`src/rtl/tdm_demux_1x4_if.sv`:
```
// Serial-link side and frame-output side of the 4-slot TDM demux.
// Latency: n/a (signal bundle only).
// Backpressure: none; the link is push-only, gated by din_valid.
interface tdm_demux_1x4_if #(parameter int WIDTH = 1);
  logic [WIDTH-1:0]   din;
  logic               din_valid;
  logic               sync_in;
  logic [4*WIDTH-1:0] y;
  logic               frame_valid;
  logic [1:0]         slot;
  logic               locked;
  logic               sync_err;
`ifdef TDM_DEMUX_PARITY_EN
  logic               din_par;
  logic               par_err;

  modport master (output din, din_valid, sync_in, din_par,
                  input  y, frame_valid, slot, locked, sync_err, par_err);
  modport slave  (input  din, din_valid, sync_in, din_par,
                  output y, frame_valid, slot, locked, sync_err, par_err);
`else
  modport master (output din, din_valid, sync_in,
                  input  y, frame_valid, slot, locked, sync_err);
  modport slave  (input  din, din_valid, sync_in,
                  output y, frame_valid, slot, locked, sync_err);
`endif
endinterface

```
`src/rtl/tdm_demux_1x4.sv`:
```
// 4-slot TDM receive demux: locks on sync_in, collects slots 0..3 into y.
// Latency: y/frame_valid visible 1 edge after the slot-3 beat is sampled.
// Backpressure: none; beats qualified by din_valid, idle cycles hold state.
// Optional even-parity check per beat under macro TDM_DEMUX_PARITY_EN.
module tdm_demux_1x4 #(
  parameter int WIDTH = 1
) (
  input logic              clk,
  input logic              rst_n,
  tdm_demux_1x4_if.slave   bus
);

  typedef enum logic {HUNT = 1'b0, LOCKED = 1'b1} state_t;

  state_t             state_q, state_d;
  logic [1:0]         slot_q, slot_d;
  logic [WIDTH-1:0]   sh0_q, sh1_q, sh2_q, sh0_d, sh1_d, sh2_d;
  logic [4*WIDTH-1:0] y_q, y_d;
  logic               fv_q, fv_d;
  logic               se_q, se_d;
`ifdef TDM_DEMUX_PARITY_EN
  logic               bad_q, bad_d;
  logic               pe_q, pe_d;
  logic               mis;
`endif

  // State register: FSM, slot counter, shadow slots and registered outputs.
  always_ff @(posedge clk or negedge rst_n) begin
    if (!rst_n) begin
      state_q <= HUNT;
      slot_q  <= 2'd0;
      sh0_q   <= '0;
      sh1_q   <= '0;
      sh2_q   <= '0;
      y_q     <= '0;
      fv_q    <= 1'b0;
      se_q    <= 1'b0;
`ifdef TDM_DEMUX_PARITY_EN
      bad_q   <= 1'b0;
      pe_q    <= 1'b0;
`endif
    end else begin
      state_q <= state_d;
      slot_q  <= slot_d;
      sh0_q   <= sh0_d;
      sh1_q   <= sh1_d;
      sh2_q   <= sh2_d;
      y_q     <= y_d;
      fv_q    <= fv_d;
      se_q    <= se_d;
`ifdef TDM_DEMUX_PARITY_EN
      bad_q   <= bad_d;
      pe_q    <= pe_d;
`endif
    end
  end

  // Next-state: hunt for sync, then fill slots; a sync on slot!=0 realigns.
  always_comb begin
    state_d = state_q;
    slot_d  = slot_q;
    sh0_d   = sh0_q;
    sh1_d   = sh1_q;
    sh2_d   = sh2_q;
    y_d     = y_q;
    fv_d    = 1'b0;
    se_d    = 1'b0;
`ifdef TDM_DEMUX_PARITY_EN
    bad_d   = bad_q;
    pe_d    = 1'b0;
    mis     = ^{bus.din, bus.din_par};
`endif
    if (bus.din_valid) begin
      if (state_q == HUNT) begin
        // Non-sync beats while hunting are dropped unchecked.
        if (bus.sync_in) begin
          sh0_d   = bus.din;
          slot_d  = 2'd1;
          state_d = LOCKED;
`ifdef TDM_DEMUX_PARITY_EN
          bad_d   = mis;
`endif
        end
      end else if (bus.sync_in && (slot_q != 2'd0)) begin
        // Misaligned sync: drop the partial frame, restart at slot 0.
        se_d   = 1'b1;
        sh0_d  = bus.din;
        slot_d = 2'd1;
`ifdef TDM_DEMUX_PARITY_EN
        bad_d  = mis;
`endif
      end else begin
        slot_d = slot_q + 2'd1;
`ifdef TDM_DEMUX_PARITY_EN
        bad_d  = bad_q | mis;
`endif
        case (slot_q)
          2'd0:    sh0_d = bus.din;
          2'd1:    sh1_d = bus.din;
          2'd2:    sh2_d = bus.din;
          default: begin
`ifdef TDM_DEMUX_PARITY_EN
            // A frame with any parity miss is reported, never published.
            if (bad_q || mis) begin
              pe_d = 1'b1;
            end else begin
              y_d  = {bus.din, sh2_q, sh1_q, sh0_q};
              fv_d = 1'b1;
            end
            bad_d = 1'b0;
`else
            y_d  = {bus.din, sh2_q, sh1_q, sh0_q};
            fv_d = 1'b1;
`endif
          end
        endcase
      end
    end
  end

  assign bus.y           = y_q;
  assign bus.frame_valid = fv_q;
  assign bus.slot        = slot_q;
  assign bus.locked      = (state_q == LOCKED);
  assign bus.sync_err    = se_q;
`ifdef TDM_DEMUX_PARITY_EN
  assign bus.par_err     = pe_q;
`endif

endmodule

```
`src/flat_wrapper.sv`:
```
// flat-port wrapper written by rule: the top's interface ports become plain ports
module tdm_demux_1x4_flat 
#(
  parameter int WIDTH = 1
)
  (clk, rst_n, bus_din, bus_din_valid, bus_sync_in, bus_y, bus_frame_valid, bus_slot, bus_locked, bus_sync_err);
  tdm_demux_1x4_if #(.WIDTH(WIDTH)) bus_i ();
  input logic clk;
  input logic rst_n;
  input wire logic [$bits(bus_i.din)-1:0] bus_din;
  input wire logic [$bits(bus_i.din_valid)-1:0] bus_din_valid;
  input wire logic [$bits(bus_i.sync_in)-1:0] bus_sync_in;
  output wire logic [$bits(bus_i.y)-1:0] bus_y;
  output wire logic [$bits(bus_i.frame_valid)-1:0] bus_frame_valid;
  output wire logic [$bits(bus_i.slot)-1:0] bus_slot;
  output wire logic [$bits(bus_i.locked)-1:0] bus_locked;
  output wire logic [$bits(bus_i.sync_err)-1:0] bus_sync_err;
  assign bus_i.din = bus_din;
  assign bus_i.din_valid = bus_din_valid;
  assign bus_i.sync_in = bus_sync_in;
  assign bus_y = bus_i.y;
  assign bus_frame_valid = bus_i.frame_valid;
  assign bus_slot = bus_i.slot;
  assign bus_locked = bus_i.locked;
  assign bus_sync_err = bus_i.sync_err;
  tdm_demux_1x4 #(.WIDTH(WIDTH)) u_core (.clk(clk), .rst_n(rst_n), .bus(bus_i));
endmodule
```
`config.mk`:
```
export PLATFORM = asap7
export DESIGN_NAME = tdm_demux_1x4_flat
export DESIGN_NICKNAME = d
export VERILOG_FILES = /design/src/rtl/tdm_demux_1x4_if.sv /design/src/rtl/tdm_demux_1x4.sv /design/src/flat_wrapper.sv
export SDC_FILE = /design/constraint.sdc
export NUM_CORES = 1
export LEC_CHECK = 0
export BUFFER_PORTS_ARGS = -buffer_cell BUFx2_ASAP7_75t_R
export CAP_MARGIN = 20
export CORE_UTILIZATION = 47
export CORNER = WC
export CTS_CLUSTER_DIAMETER = 15
export CTS_CLUSTER_SIZE = 25
export DETAILED_ROUTE_END_ITERATION = 7
export PLACE_DENSITY = 0.74
export REMOVE_ABC_BUFFERS = 1
export SKIP_CTS_REPAIR_TIMING = 1
export SLEW_MARGIN = 5
export SYNTH_ARGS = -nofsm -noshare
export SYNTH_HDL_FRONTEND = slang
export SYNTH_SLANG_ARGS = --single-unit
export TNS_END_PERCENT = 5
```
`constraint.sdc`:
```
# times in ps, capacitances in fF
create_clock -name clk -period 285 [get_ports clk]
set_input_delay 42.75 -clock clk [delete_from_list [all_inputs] [get_ports clk]]
set_output_delay 42.75 -clock clk [all_outputs]
set_load 1 [all_outputs]
```
==> impl_metrics.ini, run 1 <==
[cts]
cts_tree = built
ctsHtreeMaxLevel = 1
clkTransAtPathRegs_ps = 32
cts_buffers = 3
clock_latency_ps = 59
cts_buffer_depth = 2
cts_root_buffer = BUFx2
clock_sinks = 12

[worst_setup_path]
crit_slowest_cell = OR5x1
cp-start-kind = flip-flop
critPathMaxStageDelay_ps = 109
path_cells = OR5x1 -> AND2x2 -> AOI21x1
cp.depth = 3
required_ps = 315
worst_setup_path_end_kind = flip-flop
path_buf_inv = 0
reg2regPathDepth = 3
cp_max_fo = 6
crit_type = reg -> reg
arrival_ps = 340
crit_family = simple AND/OR/NAND/NOR gates

[timing]
hold_viol = 0
fin_crit_ps = 309.8
holdWs_ps = 5.593
fmax_mhz = 3228
worst_slack_ps = -24.80
setup_violations = 12
rsz0062_at_grt = yes
finalClockSkew_ps = 3.616
worst_pin_slew_ps = 85.44
slew_violations = 0
slew_headroom = 0.7330
post-route-period-util = 1.087

[cells_and_area]
final_cells = 126
area_growth_pct = 46.54
drive_above_1_share = 0.5313
layout_commonest_cell = BUFx2
layout.nets = 103
final_cell_mix = BUFx2, DFFASRHQNx1, TIEHIx1
n_antenna_cell = 0

[place]
io_buffers = 13
hpwl_um = 126.4
gp_congestion = 0.5073
dp.cells = 120
place_ws_ps = -24.84

[synth]
synth_top_area_frac = 0.5398
synth-simple-area-share = 0.1540
syn-cell-area_um2 = 8.427
synth-compound-area-share = 0.1972
avgSynthCellArea_um2 = 0.1505
synthAdderAreaFrac = 0
synth.yosys.seq_area_share = 0.5398
synth_largest_area_cell = DFFASRHQNx1
synthCells = 56
ys_ff_latch = 12
synth_comb_area_leader = compound AO/OA/AOI/OAI gates
synth_area_leaders = DFFASRHQNx1, OA21x2, INVx1, AND2x2, OR5x1
ys_warn_count = 1
synth-xor-area-share = 0
yosysUniqueCellTypes = 22

[power]
power.density_mw_per_mm2 = 10840
sequentialPowerShare = 0.440
peakVddDrop_mv = 3.036
power_switching_uw = 40.31
swShare = 0.3012
p_leak_uw = 0.1327
power.internal_uw = 93.40
clock_power_share = 0.151
power_frac_comb = 0.409

[grt]
grt_max_degree = 13
grt_pass1_vias = 585
grt_pass1_wl_um = 251
overflow = 0
track_usage = 0.05680

[routing]
wirelength_um = 164
post-route-drc-count = 0
drt_iter0_drc = 3
ant_nets = 0
vias = 640
drt-vias-per-instance = 5.079
wl_per_cell_um = 1.302
firstDrtPassIters = 2

[die]
die_area_um2 = 38.86
dieWidth_um = 6.234
start_util = 0.5004
io-pin-count = 14
placementRows = 15
core_um2 = 16.84
die_height_um = 6.234

[outcome]
status = finished with violations
violations = setup timing

[min_path]
hold_class = in -> async

[job]
timing.max_cap.violations = 0
kinds of logic after synthesis:
kind of cell           count (synthesis)
and+or+nand+nor                       13
AOI/OAI and AO/OA                     15
DFF                                   12
buffers and inverters                 15
other                                  1
metal layers:
layer | track usage | wire, um | vias up
M5 | 0.03563 | 10 | 0
M1 | - | - | 250
M3 | 0.1124 | 82 | 42
M6 | 0 | 0 | 0
M2 | 0.1078 | 51 | 339
M7 | 0 | 0 | -
M4 | 0.02433 | 20 | 9
synthesized netlist by cell type:
master,instances
AO21x1,1
BUFx2,1
BUFx3,1
INVx1,10
AOI21x1,2
INVx3,1
OR4x1,1
OR5x1,3
INVx2,1
AO21x2,1
TIEHIx1,1
AND2x4,1
OA211x2,1
AOI22x1,1
OAI21x1,1
NOR2x1,1
DFFASRHQNx1,12
NAND2x1,3
AND2x2,4
AO221x1,1
BUFx6f,1
OA21x2,7
power groups by stage:
stage               sequential (uW)  combinational (uW)  clock [uW]
global route                   59.5                57.4        21.5
detailed placement             59.8                49.7           0
floorplan                      59.4                31.2           0
global placement               59.6                48.9           0
finish                         58.9                54.7        20.2
CTS                            58.9                49.9        20.4
sequential cells by signal, summed over array words and instances (netlist names):
name / flops
u_core.bus.locked: 1
u_core.bus.sync_err: 1
u_core.bus.slot: 2
u_core.sh2_q: 1
u_core.bus.frame_valid: 1
u_core.sh1_q: 1
u_core.bus.y: 4
u_core.sh0_q: 1
final cells by class:
class,instances,area [um^2]
multi-input cells,28,2.960
clock buffers,3,0.2187
fillers,98,4.491
flip-flops and latches,12,4.549
inverters,12,0.6269
well taps,30,0.8748
tie cells,12,0.5249
repair buffers,29,2.595
metrics by stage:
step / total power, uW / area, um^2 / setup TNS, ps / utilization
finish: 133.8 / 12.35 / -197.7 / 0.7333
global route: 138.4 / 12.35 / -306.0 / 0.7333
CTS: 129.2 / 11.62 / -288.3 / 0.6900
detailed placement: 109.5 / 11.40 / -148.7 / 0.6771
global placement: 108.5 / 11.40 / -102.1 / 0.6771
floorplan: 90.59 / 8.602 / -144.5 / -
final timing paths:
kind	to	slack, ps	startpoint
max reg2reg	u_core.bus.y[1]	-25	u_core.bus.slot[1]
min reg2reg	u_core.bus.y[2]	86	u_core.sh2_q
min	u_core.bus.frame_valid	6	rst_n
max	u_core.bus.y[1]	-25	u_core.bus.slot[1]
min in group clk	u_core.sh2_q	23	bus_din
max in group asynchronous	u_core.bus.sync_err	253	rst_n
Note: power is estimated with default switching activity, not from simulation.
==> run 2: changes to the inputs <==
--- a/config.mk
+++ b/config.mk
@@ -12,7 +12,7 @@
 export CTS_CLUSTER_DIAMETER = 15
 export CTS_CLUSTER_SIZE = 25
 export DETAILED_ROUTE_END_ITERATION = 7
-export PLACE_DENSITY = 0.74
+export PLACE_DENSITY = 0.81
 export REMOVE_ABC_BUFFERS = 1
 export SKIP_CTS_REPAIR_TIMING = 1
 export SLEW_MARGIN = 5
==> impl_metrics.ini, run 2 (synthesis results as in run 1) <==
[outcome]
status = finished with violations
violations = setup timing

[die]
die_height_um = 6.234
die_area_um2 = 38.86
io-pin-count = 14
placementRows = 15
dieWidth_um = 6.234
start_util = 0.5004
core_um2 = 16.84

[routing]
wl_m4_um = 20
firstDrtPassIters = 2
drt_iter0_drc = 15
post-route-drc-count = 0
wl_per_cell_um = 1.254
wirelength_um = 158
drt-vias-per-instance = 5.246
vias = 661
m3_length_um = 79
ant_nets = 0
wl_m2_um = 47

[worst_setup_path]
path_buf_inv = 1
cp_max_fo = 6
worst_setup_path_end_kind = flip-flop
required_ps = 317
cp-start-kind = flip-flop
crit_family = simple AND/OR/NAND/NOR gates
critPathMaxStageDelay_ps = 99
crit_slowest_cell = DFFASRHQNx1
crit_type = reg -> reg
arrival_ps = 357
path_cells = BUFx2 -> OR5x2 -> AND2x2 -> AOI21x1

[cells_and_area]
final_area_um2 = 12.51
layout_commonest_cell = BUFx2
area_growth_pct = 48.45
drive_above_1_share = 0.5417
final_cell_mix = BUFx2, DFFASRHQNx1, TIEHIx1
layout.nets = 102
largest_reg_flops = 4
n_antenna_cell = 0

[place]
place_ws_ps = -17.21
io_buffers = 13
gp_congestion = 0.4948
placed_cell_area_um2 = 11.34
hpwl_um = 118.8

[timing]
holdWs_ps = 2.076
slew_violations = 0
worst_pin_slew_ps = 81.27
slew_headroom = 0.7460
fmax_mhz = 3079
hold_viol = 0
setup_tns_ps = -319.5
finalClockSkew_ps = 4.451
rsz0062_at_grt = yes
post-route-period-util = 1.139
fin_crit_ps = 324.7
worst_slack_ps = -39.73
setup_violations = 11

[grt]
track_usage = 0.05543
grt_pass1_wl_um = 252
overflow = 0
grt_pass1_vias = 626
grt_max_degree = 13

[cts]
clock_sinks = 12
cts_root_buffer = BUFx2
cts_tree = built
clock_latency_ps = 61
ctsHtreeMaxLevel = 1
clkTransAtPathRegs_ps = 36
cts_buffers = 3
cts_buffer_depth = 2

[job]
timing.max_cap.violations = 0

[power]
sequentialPowerShare = 0.410
power_frac_comb = 0.373
swShare = 0.2861
power.density_mw_per_mm2 = 11350
clock_power_share = 0.216
peakVddDrop_mv = 3.264
power_switching_uw = 40.61
p_leak_uw = 0.1395
p_total_uw = 141.9
power.internal_uw = 101.2

[min_path]
hold_class = in -> async
-- run 2: cell count changes in the layout (fill, tap and decap cells not counted) --
cell,previous run,this run
BUFx2,19,18
BUFx3,8,7
INVx3,2,1
BUFx8,0,1
BUFx6f,5,6
OR5x1,3,2
INVx2,3,4
OR5x2,0,1
-- run 2: area by class of cell --
type / count / area, um^2
repair buffers: 28 / 2.581
multi-input cells: 28 / 2.974
tie cells: 12 / 0.5249
fillers: 92 / 4.330
well taps: 30 / 0.8748
flip-flops and latches: 12 / 4.549
clock buffers: 4 / 0.3937
inverters: 12 / 0.6124
-- run 2: worst paths after layout --
kind | from | to | slack, ps | cells after the start
min | rst_n | u_core.bus.y[3] | 2 | 2
max | u_core.bus.locked | u_core.bus.y[1] | -40 | 4
min in group clk | bus_din | u_core.sh1_q | 18 | 2
min reg2reg | u_core.sh2_q | u_core.bus.y[2] | 89 | 1
max in group asynchronous | rst_n | u_core.bus.frame_valid | 256 | 2
max reg2reg | u_core.bus.locked | u_core.bus.y[1] | -40 | 4
-- run 2: routing by layer --
layer | up-vias | GRT usage | share of wire
M7 | - | 0 | 0
M6 | 0 | 0 | 0
M5 | 0 | 0.03444 | 0.063
M4 | 10 | 0.02317 | 0.13
M3 | 48 | 0.1124 | 0.50
M2 | 354 | 0.1030 | 0.30
M1 | 249 | - | -
-- run 2: power by group through the flow --
| stage | clock, uW | sequential (uW) | combinational (uW) |
|---|---|---|---|
| floorplan | 0 | 59.4 | 31.2 |
| global placement | 0 | 59.1 | 48.6 |
| detailed placement | 0 | 59.4 | 49.2 |
| CTS | 30.5 | 58.4 | 49.3 |
| global route | 31.7 | 59.0 | 55.6 |
| finish | 30.7 | 58.3 | 53.0 |
-- run 2: metrics by stage --
step / std cells / utilization
2_1_floorplan: 64 / -
3_3_place_gp: 119 / 0.6736
3_5_place_dp: 119 / 0.6736
4_1_cts: 123 / 0.6970
5_1_grt: 126 / 0.7429
6_report: 126 / 0.7429
-- run 2: worst reg2reg max path, stage by stage, from the launching register on --
cell and delay [ps]:
DFFASRHQNx1 99, BUFx2 39, OR5x2 96, AND2x2 45, AOI21x1 18
